### config.mk
export PLATFORM = ihp-sg13g2
export DESIGN_NAME = ram_request_sequencer
export DESIGN_NICKNAME = d
export VERILOG_FILES = /design/src/rtl/ram_request_sequencer_pkg.sv /design/src/rtl/ram_seq_edge_detect.sv /design/src/rtl/ram_request_sequencer.sv
export SDC_FILE = /design/constraint.sdc
export NUM_CORES = 1
export LEC_CHECK = 0
export BUFFER_PORTS_ARGS = -buffer_cell sg13g2_buf_4
export CORE_ASPECT_RATIO = 2
export CORE_MARGIN = 20
export CORE_UTILIZATION = 45
export CTS_CLUSTER_SIZE = 7
export DETAILED_ROUTE_END_ITERATION = 10
export PLACE_DENSITY_LB_ADDON = 0.2
export SLEW_MARGIN = 10
export SYNTH_ARGS = -nofsm -noshare
export SYNTH_HDL_FRONTEND = slang
export SYNTH_SLANG_ARGS = --single-unit
### constraint.sdc
create_clock -name CLK -period 1.9 [get_ports CLK]
set_input_delay 0.095 -clock CLK [delete_from_list [all_inputs] [get_ports CLK]]
set_output_delay 0.095 -clock CLK [all_outputs]
set_load 0.1 [all_outputs]
### src/rtl/ram_request_sequencer_pkg.sv
// Shared types and constants for the RAM request sequencer.
package RAM_SEQ_PKG;

    typedef enum logic [1:0] {
        IDLE,
        REQ,
        RDATA,
        HOLD
    } state_t;

    localparam int unsigned TIMEOUT_DEFAULT = 255;
    localparam int unsigned CNT_W           = 8;
    localparam logic [7:0]  DOUT_IDLE       = 8'hFF;

endpackage

### src/rtl/ram_seq_edge_detect.sv
// Registers an active-low strobe and flags its falling edge for one cycle.
module ram_seq_edge_detect (
    input  logic CLK,
    input  logic RESET,
    input  logic strobe_n,
    output logic fall_c
);

    logic sync_q;
    logic prev_q;

    always_ff @(posedge CLK) begin
        if (RESET) begin
            sync_q <= 1'b1;
            prev_q <= 1'b1;
        end else begin
            sync_q <= strobe_n;
            prev_q <= sync_q;
        end
    end

    assign fall_c = prev_q & ~sync_q;

endmodule

### src/rtl/ram_request_sequencer.sv
// Turns level-style host RAM strobes into single req/ack memory transactions.
// Optional one-entry read cache enabled by defining RAM_SEQ_READ_CACHE_EN.
module ram_request_sequencer
    import RAM_SEQ_PKG::*;
#(
    parameter int unsigned ADDR_WIDTH = 22,
    parameter int unsigned TIMEOUT    = TIMEOUT_DEFAULT
) (
    input  logic                  CLK,
    input  logic                  RESET,
    input  logic [ADDR_WIDTH-1:0] HOST_ADDR,
    input  logic                  HOST_OE_n,
    input  logic                  HOST_WE_n,
    input  logic [7:0]            HOST_DIN,
    input  logic                  HOST_RFSH_n,
    output logic [7:0]            HOST_DOUT,
    output logic                  HOST_WAIT_n,
    output logic                  MEM_REQ,
    output logic                  MEM_WE,
    output logic [ADDR_WIDTH-1:0] MEM_ADDR,
    output logic [7:0]            MEM_WDATA,
    input  logic                  MEM_ACK,
    input  logic [7:0]            MEM_RDATA,
    input  logic                  MEM_RVALID,
    output logic                  MEM_RFSH,
    output logic                  ERR
);

    localparam logic [CNT_W-1:0] CNT_LAST = CNT_W'(TIMEOUT - 1);

    state_t                  state, state_nxt;
    logic [CNT_W-1:0]        cnt, cnt_nxt;
    logic                    req_nxt, we_nxt, err_nxt, rfsh_nxt;
    logic [ADDR_WIDTH-1:0]   addr_nxt;
    logic [7:0]              wdata_nxt, dout_nxt;
    logic                    rfsh_pend, pend_nxt;
    logic                    oe_fall_c, we_fall_c, rfsh_fall_c;
    logic                    start_c, hit_c, busy_c, expired_c;

    ram_seq_edge_detect u_oe_edge   (.CLK(CLK), .RESET(RESET), .strobe_n(HOST_OE_n),   .fall_c(oe_fall_c));
    ram_seq_edge_detect u_we_edge   (.CLK(CLK), .RESET(RESET), .strobe_n(HOST_WE_n),   .fall_c(we_fall_c));
    ram_seq_edge_detect u_rfsh_edge (.CLK(CLK), .RESET(RESET), .strobe_n(HOST_RFSH_n), .fall_c(rfsh_fall_c));

    assign start_c   = (state == IDLE) && (oe_fall_c || we_fall_c);
    assign busy_c    = (state == REQ) || (state == RDATA);
    assign expired_c = busy_c && (cnt >= CNT_LAST);

`ifdef RAM_SEQ_READ_CACHE_EN
    logic                  cache_valid;
    logic [ADDR_WIDTH-1:0] cache_addr;
    logic [7:0]            cache_data;
    logic                  fill_c, clear_c;

    assign hit_c = cache_valid && !we_fall_c && (cache_addr == HOST_ADDR);

    // Single-entry cache of the last completed read.
    always_ff @(posedge CLK) begin
        if (RESET) begin
            cache_valid <= 1'b0;
            cache_addr  <= '0;
            cache_data  <= DOUT_IDLE;
        end else if (clear_c) begin
            cache_valid <= 1'b0;
        end else if (fill_c) begin
            cache_valid <= 1'b1;
            cache_addr  <= MEM_ADDR;
            cache_data  <= MEM_RDATA;
        end
    end
`else
    assign hit_c = 1'b0;
`endif

    // Next state and next values of all registered outputs.
    always_comb begin
        state_nxt   = state;
        cnt_nxt     = cnt;
        req_nxt     = 1'b0;
        we_nxt      = MEM_WE;
        addr_nxt    = MEM_ADDR;
        wdata_nxt   = MEM_WDATA;
        dout_nxt    = HOST_DOUT;
        err_nxt     = ERR;
        rfsh_nxt    = 1'b0;
        pend_nxt    = rfsh_pend | rfsh_fall_c;
        HOST_WAIT_n = 1'b1;
`ifdef RAM_SEQ_READ_CACHE_EN
        fill_c      = 1'b0;
        clear_c     = 1'b0;
`endif
        case (state)
            IDLE: begin
                cnt_nxt = '0;
                if (start_c && hit_c) begin
`ifdef RAM_SEQ_READ_CACHE_EN
                    dout_nxt = cache_data;
`endif
                    state_nxt = HOLD;
                end else if (start_c) begin
                    HOST_WAIT_n = 1'b0;
                    state_nxt   = REQ;
                    req_nxt     = 1'b1;
                    we_nxt      = we_fall_c;
                    addr_nxt    = HOST_ADDR;
                    wdata_nxt   = HOST_DIN;
`ifdef RAM_SEQ_READ_CACHE_EN
                    clear_c     = we_fall_c;
`endif
                end else if (rfsh_pend) begin
                    // A refresh edge arriving in the firing cycle merges into this pulse.
                    rfsh_nxt = 1'b1;
                    pend_nxt = 1'b0;
                end
            end
            REQ: begin
                HOST_WAIT_n = 1'b0;
                cnt_nxt     = cnt + 1'b1;
                req_nxt     = 1'b1;
                if (MEM_ACK) begin
                    req_nxt = 1'b0;
                    if (MEM_WE) begin
                        state_nxt = HOLD;
                    end else if (MEM_RVALID) begin
                        state_nxt = HOLD;
                        dout_nxt  = MEM_RDATA;
`ifdef RAM_SEQ_READ_CACHE_EN
                        fill_c    = 1'b1;
`endif
                    end else begin
                        state_nxt = RDATA;
                    end
                end else if (expired_c) begin
                    req_nxt   = 1'b0;
                    state_nxt = HOLD;
                    err_nxt   = 1'b1;
                    if (!MEM_WE) dout_nxt = DOUT_IDLE;
`ifdef RAM_SEQ_READ_CACHE_EN
                    clear_c   = 1'b1;
`endif
                end
            end
            RDATA: begin
                HOST_WAIT_n = 1'b0;
                cnt_nxt     = cnt + 1'b1;
                if (MEM_RVALID) begin
                    state_nxt = HOLD;
                    dout_nxt  = MEM_RDATA;
`ifdef RAM_SEQ_READ_CACHE_EN
                    fill_c    = 1'b1;
`endif
                end else if (expired_c) begin
                    state_nxt = HOLD;
                    err_nxt   = 1'b1;
                    dout_nxt  = DOUT_IDLE;
`ifdef RAM_SEQ_READ_CACHE_EN
                    clear_c   = 1'b1;
`endif
                end
            end
            HOLD: begin
                if (HOST_OE_n && HOST_WE_n) state_nxt = IDLE;
            end
            default: state_nxt = IDLE;
        endcase
    end

    always_ff @(posedge CLK) begin
        if (RESET) begin
            state     <= IDLE;
            cnt       <= '0;
            MEM_REQ   <= 1'b0;
            MEM_WE    <= 1'b0;
            MEM_ADDR  <= '0;
            MEM_WDATA <= '0;
            MEM_RFSH  <= 1'b0;
            HOST_DOUT <= DOUT_IDLE;
            ERR       <= 1'b0;
            rfsh_pend <= 1'b0;
        end else begin
            state     <= state_nxt;
            cnt       <= cnt_nxt;
            MEM_REQ   <= req_nxt;
            MEM_WE    <= we_nxt;
            MEM_ADDR  <= addr_nxt;
            MEM_WDATA <= wdata_nxt;
            MEM_RFSH  <= rfsh_nxt;
            HOST_DOUT <= dout_nxt;
            ERR       <= err_nxt;
            rfsh_pend <= pend_nxt;
        end
    end

endmodule

## Word level (Yosys, flattened, before mapping)

Index checks and enable logic that the tools add are counted.

| storage, ports and cells | value |
|---|---|
| word-level logic and storage cells | 83 |
| flip-flop bits (word level) | 59 |

| cells by class | value |
|---|---|
| order comparisons | 1 |
| muxes and demuxes | 31 |
| reduce and logical (&&, ||, !) cells | 14 |
| equality and inequality tests | 12 |
| add/sub/neg operators | 1 |
| bitwise gates (word level) | 8 |

Operators with widths:

| cell | number |
|---|---|
| $mux 8 | 7 |
| $pmux 8 s2 | 2 |
| $ne 3x3->1 const B | 5 |
| $mux 1 | 13 |
| $mux 2 | 5 |
| $add 8x1->8 const B | 1 |
| $ge 8x8->1 const B | 1 |
| $ne 2x2->1 const B | 4 |
| $pmux 2 s4 | 1 |
| $pmux 1 s2 | 3 |
| $reduce_and 6->1 | 1 |
| $eq 2x2->1 const B | 2 |
| $not 1->1 | 4 |
| $reduce_and 2->1 | 2 |
| $reduce_bool 2->1 | 2 |
| $and 1x1->1 | 3 |
| $logic_and 1x1->1 | 3 |
| $reduce_and 3->1 | 1 |
| $reduce_or 3->1 | 1 |
| $eq 2x1->1 const B | 1 |
| $logic_not 2->1 | 1 |
| $logic_or 1x1->1 | 2 |
| $reduce_or 2->1 | 1 |
| $or 1x1->1 | 1 |

## Logic depth before layout (Yosys ltp)

Gate-level depths: netlist of the first run.

| logic depth | value |
|---|---|
| depth after elaboration | 6 |
| depth in mapped cells | 6 |
| mapped depth without buffers | 4 |

## Hierarchy

A second synthesis of the first run with hierarchy kept.

| unflattened totals | value |
|---|---|
| cell total of the unflattened synthesis | 294 |
| area total of the unflattened synthesis | 4982.3 sq um |

By module, submodules not included:

| module | times used | area an instance (sq um) | cells an instance | seq. area each (sq um) |
|---|---|---|---|---|
| ram_request_sequencer | 1 | 4584.9 | 276 | 2596.4 |
| ram_seq_edge_detect | 3 | 132.5 | 6 | 98.0 |

## Worst setup path before layout of the first run

No wires, ideal clock.

| path | value |
|---|---|
| path kind | flip-flop to flip-flop |
| start | register MEM_WE |
| end | register HOST_DOUT[1] |
| path buffers | 1 |
| stages on the path, launching flop included | 6 |
| slack | 726 ps |
| arrival time | 1052 ps |
| setup time | 122 ps |
| data required time | 1778 ps |
| path through | dfrbpq_1 -> or2_1 -> o21ai_1 -> a22oi_1 -> buf_4 -> mux2_1 |

| between the ends | value |
|---|---|
| word-level cells in the longest chain between the ends | 2 |
| elaborated cells on any way between the ends | 3 |
| those cells by class | eq/ne (2); reduce/logical (1) |

Ends and longest elaborated chain:

| what | RTL line | RTL |
|---|---|---|
| start, declared | ram_request_sequencer.sv:19 | `output logic MEM_WE,` |
| start signal, assigned | ram_request_sequencer.sv:183 | `MEM_WE <= we_nxt;` |
| $ne 3x3->1 (no source line) | n/a |  |
| $reduce_and 6->1 (no source line) * | n/a |  |
| end signal, assigned | ram_request_sequencer.sv:187 | `HOST_DOUT <= dout_nxt;` |
| end, declared | ram_request_sequencer.sv:16 | `output logic [7:0] HOST_DOUT,` |

Every way passes the cells marked *; elsewhere a longest branch is shown, timed or not.
A chain may end at the register's enable or synchronous reset.

## Worst setup path after layout of the first run

| path | value |
|---|---|
| start | register state[1] |
| end | register MEM_ADDR[0] |

| between the ends | value |
|---|---|
| word-level cells in the longest chain between the ends | 3 |

Ends and longest elaborated chain:

| what | RTL line | RTL |
|---|---|---|
| start, declared | ram_request_sequencer.sv:31 | `state_t state, state_nxt;` |
| start signal, assigned | ram_request_sequencer.sv:180 | `state <= state_nxt;` |
| $logic_not 2->1 * | ram_request_sequencer.sv:44, ram_request_sequencer.sv:91 |  |
| $logic_and 1x1->1 | ram_request_sequencer.sv:44 | `assign start_c = (state == IDLE) && (oe_fall_c \|\| we_fall_c);` |
| $reduce_and 2->1 (no source line) * | n/a |  |
| end signal, assigned | ram_request_sequencer.sv:184 | `MEM_ADDR <= addr_nxt;` |
| end, declared | ram_request_sequencer.sv:20 | `output logic [ADDR_WIDTH-1:0] MEM_ADDR,` |

Marked as above.

==> flow_metrics.env, run 1 <==
export IMPL_detail_route_drc_violations=0
export IMPL_synthesis_instances=289
export IMPL_design_portCount=88
export IMPL_portBuffers=87
export IMPL_dr_first_iter_drc_count=157
export IMPL_core_um2=10620
export IMPL_floorplan_die_area_um2=21470
export IMPL_grt_start_max_net_pins=17
export IMPL_num_nets_final=533
export IMPL_hold_path_end="MEM_REQ"
export IMPL_metal2_layer_wirelength_in_the_final_routing_um=7583
export IMPL_vias_per_cell=5.251
export IMPL_worstSetupPathType="reg2reg"
export IMPL_metal4_routed_wirelength_um=295
export IMPL_timing_reg2reg_worst_path_depth=6
export IMPL_n_fill_cell=430
export IMPL_worst_path_largest_cell_delay_ns=0.26
export IMPL_grt_first_pass_wirelength_um=18730
export IMPL_initial_core_util=0.4653
export IMPL_max_slew_worst_pin_slew_ns=0.5278
export IMPL_cp_arrival_ns=1.53
export IMPL_ys_seq_elements=59
export IMPL_reg2reg_setup_slack_ns=0.52
export IMPL_drtAntennaViolNets=0
export IMPL_cts_buffers=17
export IMPL_fmax_mhz=722.9
export IMPL_hold_buffers=33
export IMPL_fp_dieH_um=188.2
export IMPL_initial_antenna_violation_count=0
export IMPL_cp_top_family="compound AO/OA/AOI/OAI gates"
export IMPL_yosysWarningCount=1
export IMPL_syn_to_final_growth_pct=60.37
export IMPL_share_of_cells_above_drive_strength_1=0.2138
export IMPL_critical_path_data_required_time_ns=2.05
export IMPL_place_congestion=0.5025
export IMPL_timing_max_transition_violations_final=0
export IMPL_rsz0062_at_grt="false"
export IMPL_syn_avg_cell_area_um2=17.10
export IMPL_power_density_nw_per_um2=521.4
export IMPL_hpwl_um=8292
export IMPL_worst_hold_path_stage_count=4
export IMPL_route_vias_total=2578
export IMPL_hold_path_start="MEM_ACK"
export IMPL_setup_tns_final_ns=0
export IMPL_drt_total_wl_um=12330
export IMPL_critical_path_startpoint="state[1]"
export IMPL_clk_transition_reported_paths_ns=0.03
export IMPL_crit_buf_inv=2
export IMPL_cp_num_cells=6
export IMPL_slew_headroom=0.7895
export IMPL_status="complete, but fails checks"
export IMPL_ctsResizeCount=0
export IMPL_final_hold_worst_slack_ns=0.06504
export IMPL_seqCellArea_um2=2890
export IMPL_detail_route_wl_per_cell_um=25.11
export IMPL_crit_path_cell_trace="or2_1, a21oi_1, buf_1, buf_1, nand2_1, a21oi_1"
export IMPL_critPathMaxFanout=8
export IMPL_drt_pre_antenna_iters=4
export IMPL_tapCellCount=0
export IMPL_clkSinkCount=59
export IMPL_grt_util_all_layers=0.08265
export IMPL_final_core_util=0.7462
export IMPL_drv_fanout=1
export IMPL_skew_pair_late_insertion_delay_ns=0.29
export IMPL_setup_viol=0
export IMPL_die_width_um=114.1
export IMPL_wl_metal3_um=4450
export IMPL_ctsRootBufferMaster="sg13g2_buf_8"
export IMPL_cts_tree="done"
export IMPL_fin_worst_skew_ns=0.007219
export IMPL_layout_worst_path_cycle_share=0.7280
export IMPL_maxCapViolCount=0
export IMPL_failed_checks="fanout limit"
export IMPL_min_delay_path_class="in2reg"
export IMPL_cts_htree_levels=4
export IMPL_number_of_global_route_vias_before_repair=2553
export IMPL_total_leakage_power_nw=245.7
export IMPL_total_grt_overflow=0
export IMPL_timing_rr_end="MEM_ADDR[0]"
export IMPL_synth_seq_area_share=0.5850
export IMPL_timing_rr_start="state[1]"
export IMPL_post_route_min_period_ns=1.383
export IMPL_post_cts_repair_setup_buffers=0
export IMPL_report_final_hold_viol_count=0
export IMPL_critPathCaptureType="register"
export IMPL_irDropWorstVdd_v=0.003591
export IMPL_worst_setup_path_start_kind="register"
export IMPL_insertedDiodeCount=0
export IMPL_critical_path_slowest_cell="sg13g2_a21oi_1"
export IMPL_multi_input_comb_area_um2=1829
export IMPL_num_rows=38
export IMPL_yosys_cell_types_count=27
export IMPL_clockBufferDepth=2
export IMPL_syn_cell_area_um2=4941
## report_power, final
| group | switching [mW] | internal (mW) |
|---|---|---|
| logic | 0.402 | 0.216 |
| registers | 0.0335 | 1.75 |
| clock network | 0.467 | 1.26 |
## placed cells by master (no fill, tap or decap), drive strengths merged, types with 7 or more instances in the layout
master	n
nand3	11
inv	16
dfrbpq	59
nand2	66
o21ai	7
mux2	9
buf	123
or2	17
nor2	13
a21oi	43
tiehi	59
dlygate4sd3	33
## layout make-up
cell class              count  area share
repair buffers            139      0.2448
tie cells                  59     0.05404
multi-input cells         201      0.2308
flip-flops and latches     59      0.3648
clock buffers              17     0.09457
inverters                  11    0.007557
clock inverters             5    0.003435
## cell families after synthesis
logic type             synth area share
AO/OA/AOI/OAI                   0.09915
XOR/XNOR                        0.01469
buffers and inverters           0.04333
flip-flops                       0.5850
multiplexers                    0.03305
other                          0.001469
AND/OR/NAND/NOR                  0.2233
## synth_stat cells
master           instances  area (µm²)
sg13g2_nor2b_1           3       27.22
sg13g2_buf_8             1       23.59
sg13g2_dfrbpq_1         59        2890
sg13g2_inv_1            11       59.88
sg13g2_nand2_1          66       479.0
sg13g2_and4_1            1       14.52
sg13g2_nand2b_1          6       54.43
sg13g2_xor2_1            3       43.55
sg13g2_or3_1             1       12.70
sg13g2_and2_1            3       27.22
sg13g2_buf_4             1       14.52
sg13g2_xnor2_1           2       29.03
sg13g2_nor2_1           12       87.09
sg13g2_nand4_1           4       43.55
sg13g2_nor3_1            6       54.43
sg13g2_buf_1            11       79.83
sg13g2_a21o_1            2       25.40
sg13g2_or2_1            17       154.2
sg13g2_nand3_1          11       99.79
sg13g2_a21oi_1          43       390.1
sg13g2_a22oi_1           1       10.85
sg13g2_nor2_2            1       10.89
sg13g2_mux2_1            9       163.3
sg13g2_o21ai_1           7       63.50
sg13g2_buf_2             4       36.29
sg13g2_nand3b_1          3       38.10
sg13g2_tiehi             1       7.258
## flip-flops by register name (all words and copies together) (netlist names), 2 cells and up
name and flops:
HOST_DOUT 8, MEM_ADDR 22, MEM_WDATA 8, cnt 8, state 2
## worst min-delay path: cells and delay by family
family	cells	cell delay [ns]
simple gates	1	0.05
compound gates	2	0.10
buf+inv	1	0.08
## worst max path at each step
stage | to | slack (ns)
floorplan | HOST_DOUT[1] | 0.73
global placement | MEM_ADDR[3] | 0.64
detailed placement | MEM_WDATA[6] | 0.60
CTS | HOST_WAIT_n | 0.58
global route | MEM_ADDR[0] | 0.39
finish | MEM_ADDR[0] | 0.52
## routing by layer
| metal | track usage | share of wire | vias to the layer above |
|---|---|---|---|
| Metal5 | 0 | 0 | - |
| Metal4 | 0 | 0.024 | 0 |
| Metal3 | 0.1015 | 0.36 | 58 |
| Metal1 | - | - | 1344 |
| Metal2 | 0.2432 | 0.62 | 1176 |
## per-stage QoR
stage	cell area, µm²	cells	worst slack [ns]	power (mW)
2_1_floorplan	5362	347	0.7263	2.175
3_3_place_gp	6608	436	0.6429	2.344
3_5_place_dp	6608	436	0.5985	2.352
4_1_cts	7923	491	0.5826	4.127
5_1_grt	7923	491	0.3947	4.241
6_report	7923	491	0.5168	4.131
No activity file was read; power rests on OpenSTA's default activity.
==> run 2: changes to the inputs <==
- clock period: 1.9 -> 1.4 ns (I/O delays scaled with it)
==> flow_metrics.env, run 2 (synthesis gave the netlist of run 1 again) <==
export IMPL_die_width_um=114.1
export IMPL_clkSinkCount=59
export IMPL_skew_pair_late_insertion_delay_ns=0.29
export IMPL_fmax_mhz=808.7
export IMPL_drv_fanout=1
export IMPL_design_portCount=88
export IMPL_status="complete, but fails checks"
export IMPL_timing_rr_start="state[1]"
export IMPL_place_congestion=0.5032
export IMPL_final_instance_count_excl_fill=497
export IMPL_worst_setup_path_start_kind="register"
export IMPL_core_um2=10620
export IMPL_initial_core_util=0.4653
export IMPL_placement_setup_worst_slack_ns=0.2369
export IMPL_grt_first_pass_wirelength_um=19010
export IMPL_wl_metal3_um=4554
export IMPL_syn_to_final_growth_pct=61.26
export IMPL_total_power_mw=5.617
export IMPL_hold_path_start="MEM_ACK"
export IMPL_hold_path_end="MEM_REQ"
export IMPL_number_of_flip_flops_under_the_largest_register_name=22
export IMPL_tapCellCount=0
export IMPL_grt_start_max_net_pins=17
export IMPL_metal2_layer_wirelength_in_the_final_routing_um=7782
export IMPL_number_of_global_route_vias_before_repair=2578
export IMPL_irDropWorstVdd_v=0.003602
export IMPL_fin_worst_skew_ns=0.005231
export IMPL_report_final_hold_viol_count=0
export IMPL_detail_route_drc_violations=0
export IMPL_hold_buffers=33
export IMPL_drt_pre_antenna_iters=4
export IMPL_p_seq_frac=0.431
export IMPL_cts_buffers=17
export IMPL_drtAntennaViolNets=0
export IMPL_drt_total_wl_um=12800
export IMPL_critPathCaptureType="output port"
export IMPL_clk_transition_reported_paths_ns=0.03
export IMPL_ctsResizeCount=0
export IMPL_num_nets_final=539
export IMPL_power_density_nw_per_um2=705.0
export IMPL_portBuffers=87
export IMPL_layout_worst_path_cycle_share=0.8832
export IMPL_floorplan_die_area_um2=21470
export IMPL_regMostFlops="MEM_ADDR"
export IMPL_ctsRootBufferMaster="sg13g2_buf_8"
export IMPL_power_frac_comb=0.151
export IMPL_power_switching_fraction=0.2192
export IMPL_detail_route_wl_per_cell_um=25.75
export IMPL_slew_headroom=0.9064
export IMPL_cp_arrival_ns=1.17
export IMPL_vias_per_cell=5.316
export IMPL_dr_first_iter_drc_count=168
export IMPL_post_cts_repair_setup_buffers=0
export IMPL_worst_hold_path_stage_count=4
export IMPL_maxCapViolCount=0
export IMPL_intPower_mw=4.385
export IMPL_timing_rr_end="MEM_ADDR[17]"
export IMPL_reg2reg_setup_slack_ns=0.18
export IMPL_dp_cells=442
export IMPL_layout_commonest_cell="sg13g2_buf_4"
export IMPL_rsz0062_at_grt="false"
export IMPL_post_route_min_period_ns=1.237
export IMPL_route_vias_total=2642
export IMPL_cts_htree_levels=4
export IMPL_worst_slack_ns=0.1635
export IMPL_setup_viol=0
export IMPL_total_grt_overflow=0
export IMPL_fp_dieH_um=188.2
export IMPL_most_common_layout_cells="sg13g2_buf_4 (87), sg13g2_nand2_1 (66), sg13g2_dfrbpq_1 (59), sg13g2_tiehi (59), sg13g2_a21oi_1 (43)"
export IMPL_metal4_routed_wirelength_um=462
export IMPL_initial_antenna_violation_count=0
export IMPL_clock_power_share=0.418
export IMPL_min_delay_path_class="in2reg"
export IMPL_timing_reg2reg_worst_path_depth=6
export IMPL_max_slew_worst_pin_slew_ns=0.2347
export IMPL_grt_util_all_layers=0.08380
export IMPL_num_rows=38
export IMPL_hpwl_um=8440
export IMPL_critical_path_data_required_time_ns=1.33
export IMPL_critPathMaxFanout=7
export IMPL_total_leakage_power_nw=243.5
export IMPL_clockBufferDepth=2
export IMPL_insertedDiodeCount=0
export IMPL_total_switching_power_mw=1.231
export IMPL_worstSetupPathType="reg2out"
export IMPL_cts_tree="done"
export IMPL_setup_tns_final_ns=0
export IMPL_timing_max_transition_violations_final=0
export IMPL_share_of_cells_above_drive_strength_1=0.2113
export IMPL_failed_checks="fanout limit"
run 2: how the worst max path moves through the flow:
stage	start	to	slack (ns)
6_report	state[1]	HOST_WAIT_n	0.16
5_1_grt	state[1]	HOST_WAIT_n	0.09
2_1_floorplan	MEM_WE	HOST_DOUT[1]	0.23
3_5_place_dp	state[1]	MEM_ADDR[17]	0.24
4_1_cts	state[1]	HOST_WAIT_n	0.17
3_3_place_gp	state[1]	MEM_WDATA[3]	0.30
run 2: layout make-up:
| type | count | area, µm² |
|---|---|---|
| inverter | 11 | 59.88 |
| clock buffer | 17 | 749.3 |
| tie | 59 | 428.2 |
| multi-input combinational | 201 | 1829 |
| clock inverter | 5 | 27.22 |
| sequential | 59 | 2890 |
| timing repair buffer | 145 | 1983 |
| fill | 428 | 2651 |
run 2: routing by layer:
metal	global-route usage	vias up	part of all wire
Metal5	0	-	0
Metal4	0.002369	0	0.036
Metal3	0.1012	64	0.36
Metal2	0.2464	1221	0.61
Metal1	-	1357	-
run 2: worst max-delay path: stages, from the launching register on:
cell	delay, ns
sg13g2_dfrbpq_1	0.21
sg13g2_or2_1	0.17
sg13g2_nand3b_1	0.23
sg13g2_nand2_1	0.09
sg13g2_buf_4	0.18
run 2: stage by stage:
| step | instance area [µm²] | hold WS, ns | utilization |
|---|---|---|---|
| 2_1_floorplan | 5362 | 0.1752 | - |
| 3_3_place_gp | 6652 | 0.2394 | 0.6265 |
| 6_report | 7967 | 0.04944 | 0.7503 |
| 4_1_cts | 7967 | 0.03412 | 0.7503 |
| 3_5_place_dp | 6652 | 0.2469 | 0.6265 |
| 5_1_grt | 7967 | 0.05272 | 0.7503 |
run 2: power by group through the flow:
stage	logic (mW)	clock network, mW	registers, mW
6_report	0.849	2.35	2.42
4_1_cts	0.832	2.37	2.41
3_3_place_gp	0.763	0	2.43
5_1_grt	0.897	2.44	2.42
2_1_floorplan	0.254	0	2.70
3_5_place_dp	0.770	0	2.43
==> run 3: changes to the inputs <==
- SYNTH_HIERARCHICAL: default -> 1
- clock period: 1.4 -> 1.15 ns (I/O delays scaled with it)
==> flow_metrics.env, run 3 <==
export IMPL_n_fill_cell=433
export IMPL_initial_core_util=0.4692
export IMPL_route_vias_total=2474
export IMPL_fin_worst_skew_ns=0.005022
export IMPL_clkSinkCount=59
export IMPL_drt_total_wl_um=11350
export IMPL_critical_path_data_required_time_ns=1.09
export IMPL_yosys_top_cells_count="sg13g2_nand2_1 (67), sg13g2_dfrbpq_1 (59), sg13g2_a21oi_1 (37), sg13g2_inv_1 (16)"
export IMPL_portBuffers=87
export IMPL_synthesis_instances=294
export IMPL_worst_slack_ns=0.07192
export IMPL_drt_pre_antenna_iters=4
export IMPL_skew_pair_late_insertion_delay_ns=0.29
export IMPL_vias_per_cell=4.948
export IMPL_total_grt_overflow=0
export IMPL_stdcell_area_um2=8063
export IMPL_yosysTopAreaCellShare=0.5801
export IMPL_fp_dieH_um=188.8
export IMPL_yosysWarningCount=6
export IMPL_slew_headroom=0.9042
export IMPL_core_um2=10620
export IMPL_ctsRootBufferMaster="sg13g2_buf_8"
export IMPL_fmax_mhz=927.6
export IMPL_tapCellCount=0
export IMPL_layout_worst_path_cycle_share=0.9375
export IMPL_grt_start_max_net_pins=17
export IMPL_leading_post_synthesis_cells_by_cell_area="sg13g2_dfrbpq_1 (58%), sg13g2_nand2_1 (9.8%), sg13g2_a21oi_1 (6.7%)"
export IMPL_ys_seq_elements=59
export IMPL_initial_antenna_violation_count=0
export IMPL_placement_setup_worst_slack_ns=0.09267
export IMPL_dp_cells=444
export IMPL_cts_buffers=17
export IMPL_grt_first_pass_wirelength_um=17550
export IMPL_final_instance_count_excl_fill=500
export IMPL_cts_tree="done"
export IMPL_irDropWorstVdd_v=0.008119
export IMPL_clk_transition_reported_paths_ns=0.03
export IMPL_timing_max_transition_violations_final=0
export IMPL_critPathMaxFanout=4
export IMPL_report_final_hold_viol_count=0
export IMPL_ys_flop_type="sg13g2_dfrbpq_1"
export IMPL_worstSetupPathType="reg2out"
export IMPL_most_common_layout_cells="sg13g2_buf_4 (87), sg13g2_nand2_1 (66), sg13g2_tiehi (59)"
export IMPL_setup_viol=0
export IMPL_die_width_um=114.4
export IMPL_metal4_routed_wirelength_um=125
export IMPL_cts_htree_levels=4
export IMPL_num_nets_final=542
export IMPL_insertedDiodeCount=0
export IMPL_metal2_layer_wirelength_in_the_final_routing_um=6919
export IMPL_yosys_cell_types_count=26
export IMPL_wl_metal3_um=4300
export IMPL_rsz0062_at_grt="false"
export IMPL_detail_route_drc_violations=0
export IMPL_final_hold_worst_slack_ns=0.04166
export IMPL_clockBufferDepth=2
export IMPL_layout_commonest_cell="sg13g2_buf_4"
export IMPL_design_portCount=88
export IMPL_power_density_nw_per_um2=841.9
export IMPL_min_delay_path_class="in2reg"
export IMPL_post_route_min_period_ns=1.078
export IMPL_setup_tns_final_ns=0
export IMPL_cp_arrival_ns=1.02
export IMPL_post_synth_top_area_cell="sg13g2_dfrbpq_1"
export IMPL_maxCapViolCount=0
export IMPL_place_congestion=0.5132
export IMPL_drv_fanout=1
export IMPL_placement_cell_area_um2=6697
export IMPL_total_leakage_power_nw=239.6
export IMPL_max_slew_worst_pin_slew_ns=0.2403
export IMPL_status="complete, but fails checks"
export IMPL_regMostFlops="MEM_ADDR"
export IMPL_critPathCaptureType="output port"
export IMPL_syn_to_final_growth_pct=61.84
export IMPL_post_cts_repair_setup_buffers=0
export IMPL_num_rows=38
export IMPL_floorplan_die_area_um2=21600
export IMPL_share_of_cells_above_drive_strength_1=0.2520
export IMPL_hpwl_um=8291
export IMPL_drtAntennaViolNets=0
export IMPL_yosys_cell_count_top_type="sg13g2_nand2_1"
export IMPL_syn_cell_area_um2=4982
export IMPL_synth_seq_area_share=0.5801
export IMPL_detail_route_wl_per_cell_um=22.69
export IMPL_worst_setup_path_start_kind="register"
export IMPL_number_of_flip_flops_under_the_largest_register_name=22
export IMPL_failed_checks="fanout limit"
export IMPL_grt_util_all_layers=0.07726
export IMPL_number_of_global_route_vias_before_repair=2541
export IMPL_syn_avg_cell_area_um2=16.95
export IMPL_dr_first_iter_drc_count=144
-- run 3: changes by cell type in the layout (fill, tap and decap cells not counted), moves of 4 or more --
cell	delta
sg13g2_a21oi_1	-6
sg13g2_buf_8	+4
sg13g2_o21ai_1	+4
sg13g2_xnor2_1	+4
sg13g2_inv_1	+5
sg13g2_buf_1	-13
sg13g2_buf_2	+9
-- run 3: logic make-up after synthesis --
| group | synth area share |
|---|---|
| other | 0.005827 |
| AOI/OAI and AO/OA | 0.09176 |
| DFF | 0.5801 |
| and+or+nand+nor | 0.2152 |
| xor gates and xnor gates | 0.01748 |
| buffers and inverters | 0.05681 |
| muxes | 0.03278 |
-- run 3: layout make-up --
type,instances,area [µm²],area share
clock buffers,17,749.3,0.09293
tie cells,59,428.2,0.05311
clock inverters,5,27.22,0.003375
flip-flops and latches,59,2892,0.3587
repair buffers,146,2081,0.2581
multi-input cells,198,1798,0.2230
inverters,16,87.09,0.01080
-- run 3: what timing repair did --
action,4_1_cts,5_1_grt
endpoints found under the hold margin,33,0
hold buffers,34,0
setup endpoints to repair,1,1
resized for setup,3,7
-- run 3: power by group --
part	internal, mW	switching (mW)	total (mW)
sequential	2.88	0.0491	2.93
combinational	0.388	0.623	1.01
clock	2.09	0.759	2.85
-- run 3: critical path: stages, from the launching register on --
cell and delay (ns):
sg13g2_dfrbpq_1 0.17, sg13g2_nor2b_2 0.09, sg13g2_nor2_2 0.09, sg13g2_buf_2 0.11, sg13g2_nand2_2 0.09, sg13g2_nand2_1 0.08
sg13g2_buf_8 0.12
-- run 3: final timing paths --
kind / from / endpoint / slack [ns] / cells after the start
worst min-delay path: MEM_RDATA[7] / HOST_DOUT[7] / 0.04 / 4
worst max-delay path: u_we_edge/prev_q / HOST_WAIT_n / 0.07 / 6
worst min register to register: rfsh_pend / MEM_RFSH / 0.30 / 2
worst max register to register: state[0] / HOST_DOUT[6] / 0.11 / 4
-- run 3: per-layer routing --
| layer | track usage | share of wire | vias to the layer above |
|---|---|---|---|
| Metal5 | 0 | 0 | - |
| Metal4 | 0 | 0.011 | 0 |
| Metal3 | 0.09833 | 0.38 | 29 |
| Metal2 | 0.2228 | 0.61 | 1094 |
| Metal1 | - | - | 1351 |
-- run 3: per-stage QoR --
| step | utilization | power (mW) |
|---|---|---|
| 2_1_floorplan | - | 3.558 |
| 3_3_place_gp | 0.6307 | 3.845 |
| 3_5_place_dp | 0.6307 | 3.857 |
| 4_1_cts | 0.7577 | 6.810 |
| 5_1_grt | 0.7594 | 6.984 |
| 6_report | 0.7594 | 6.789 |
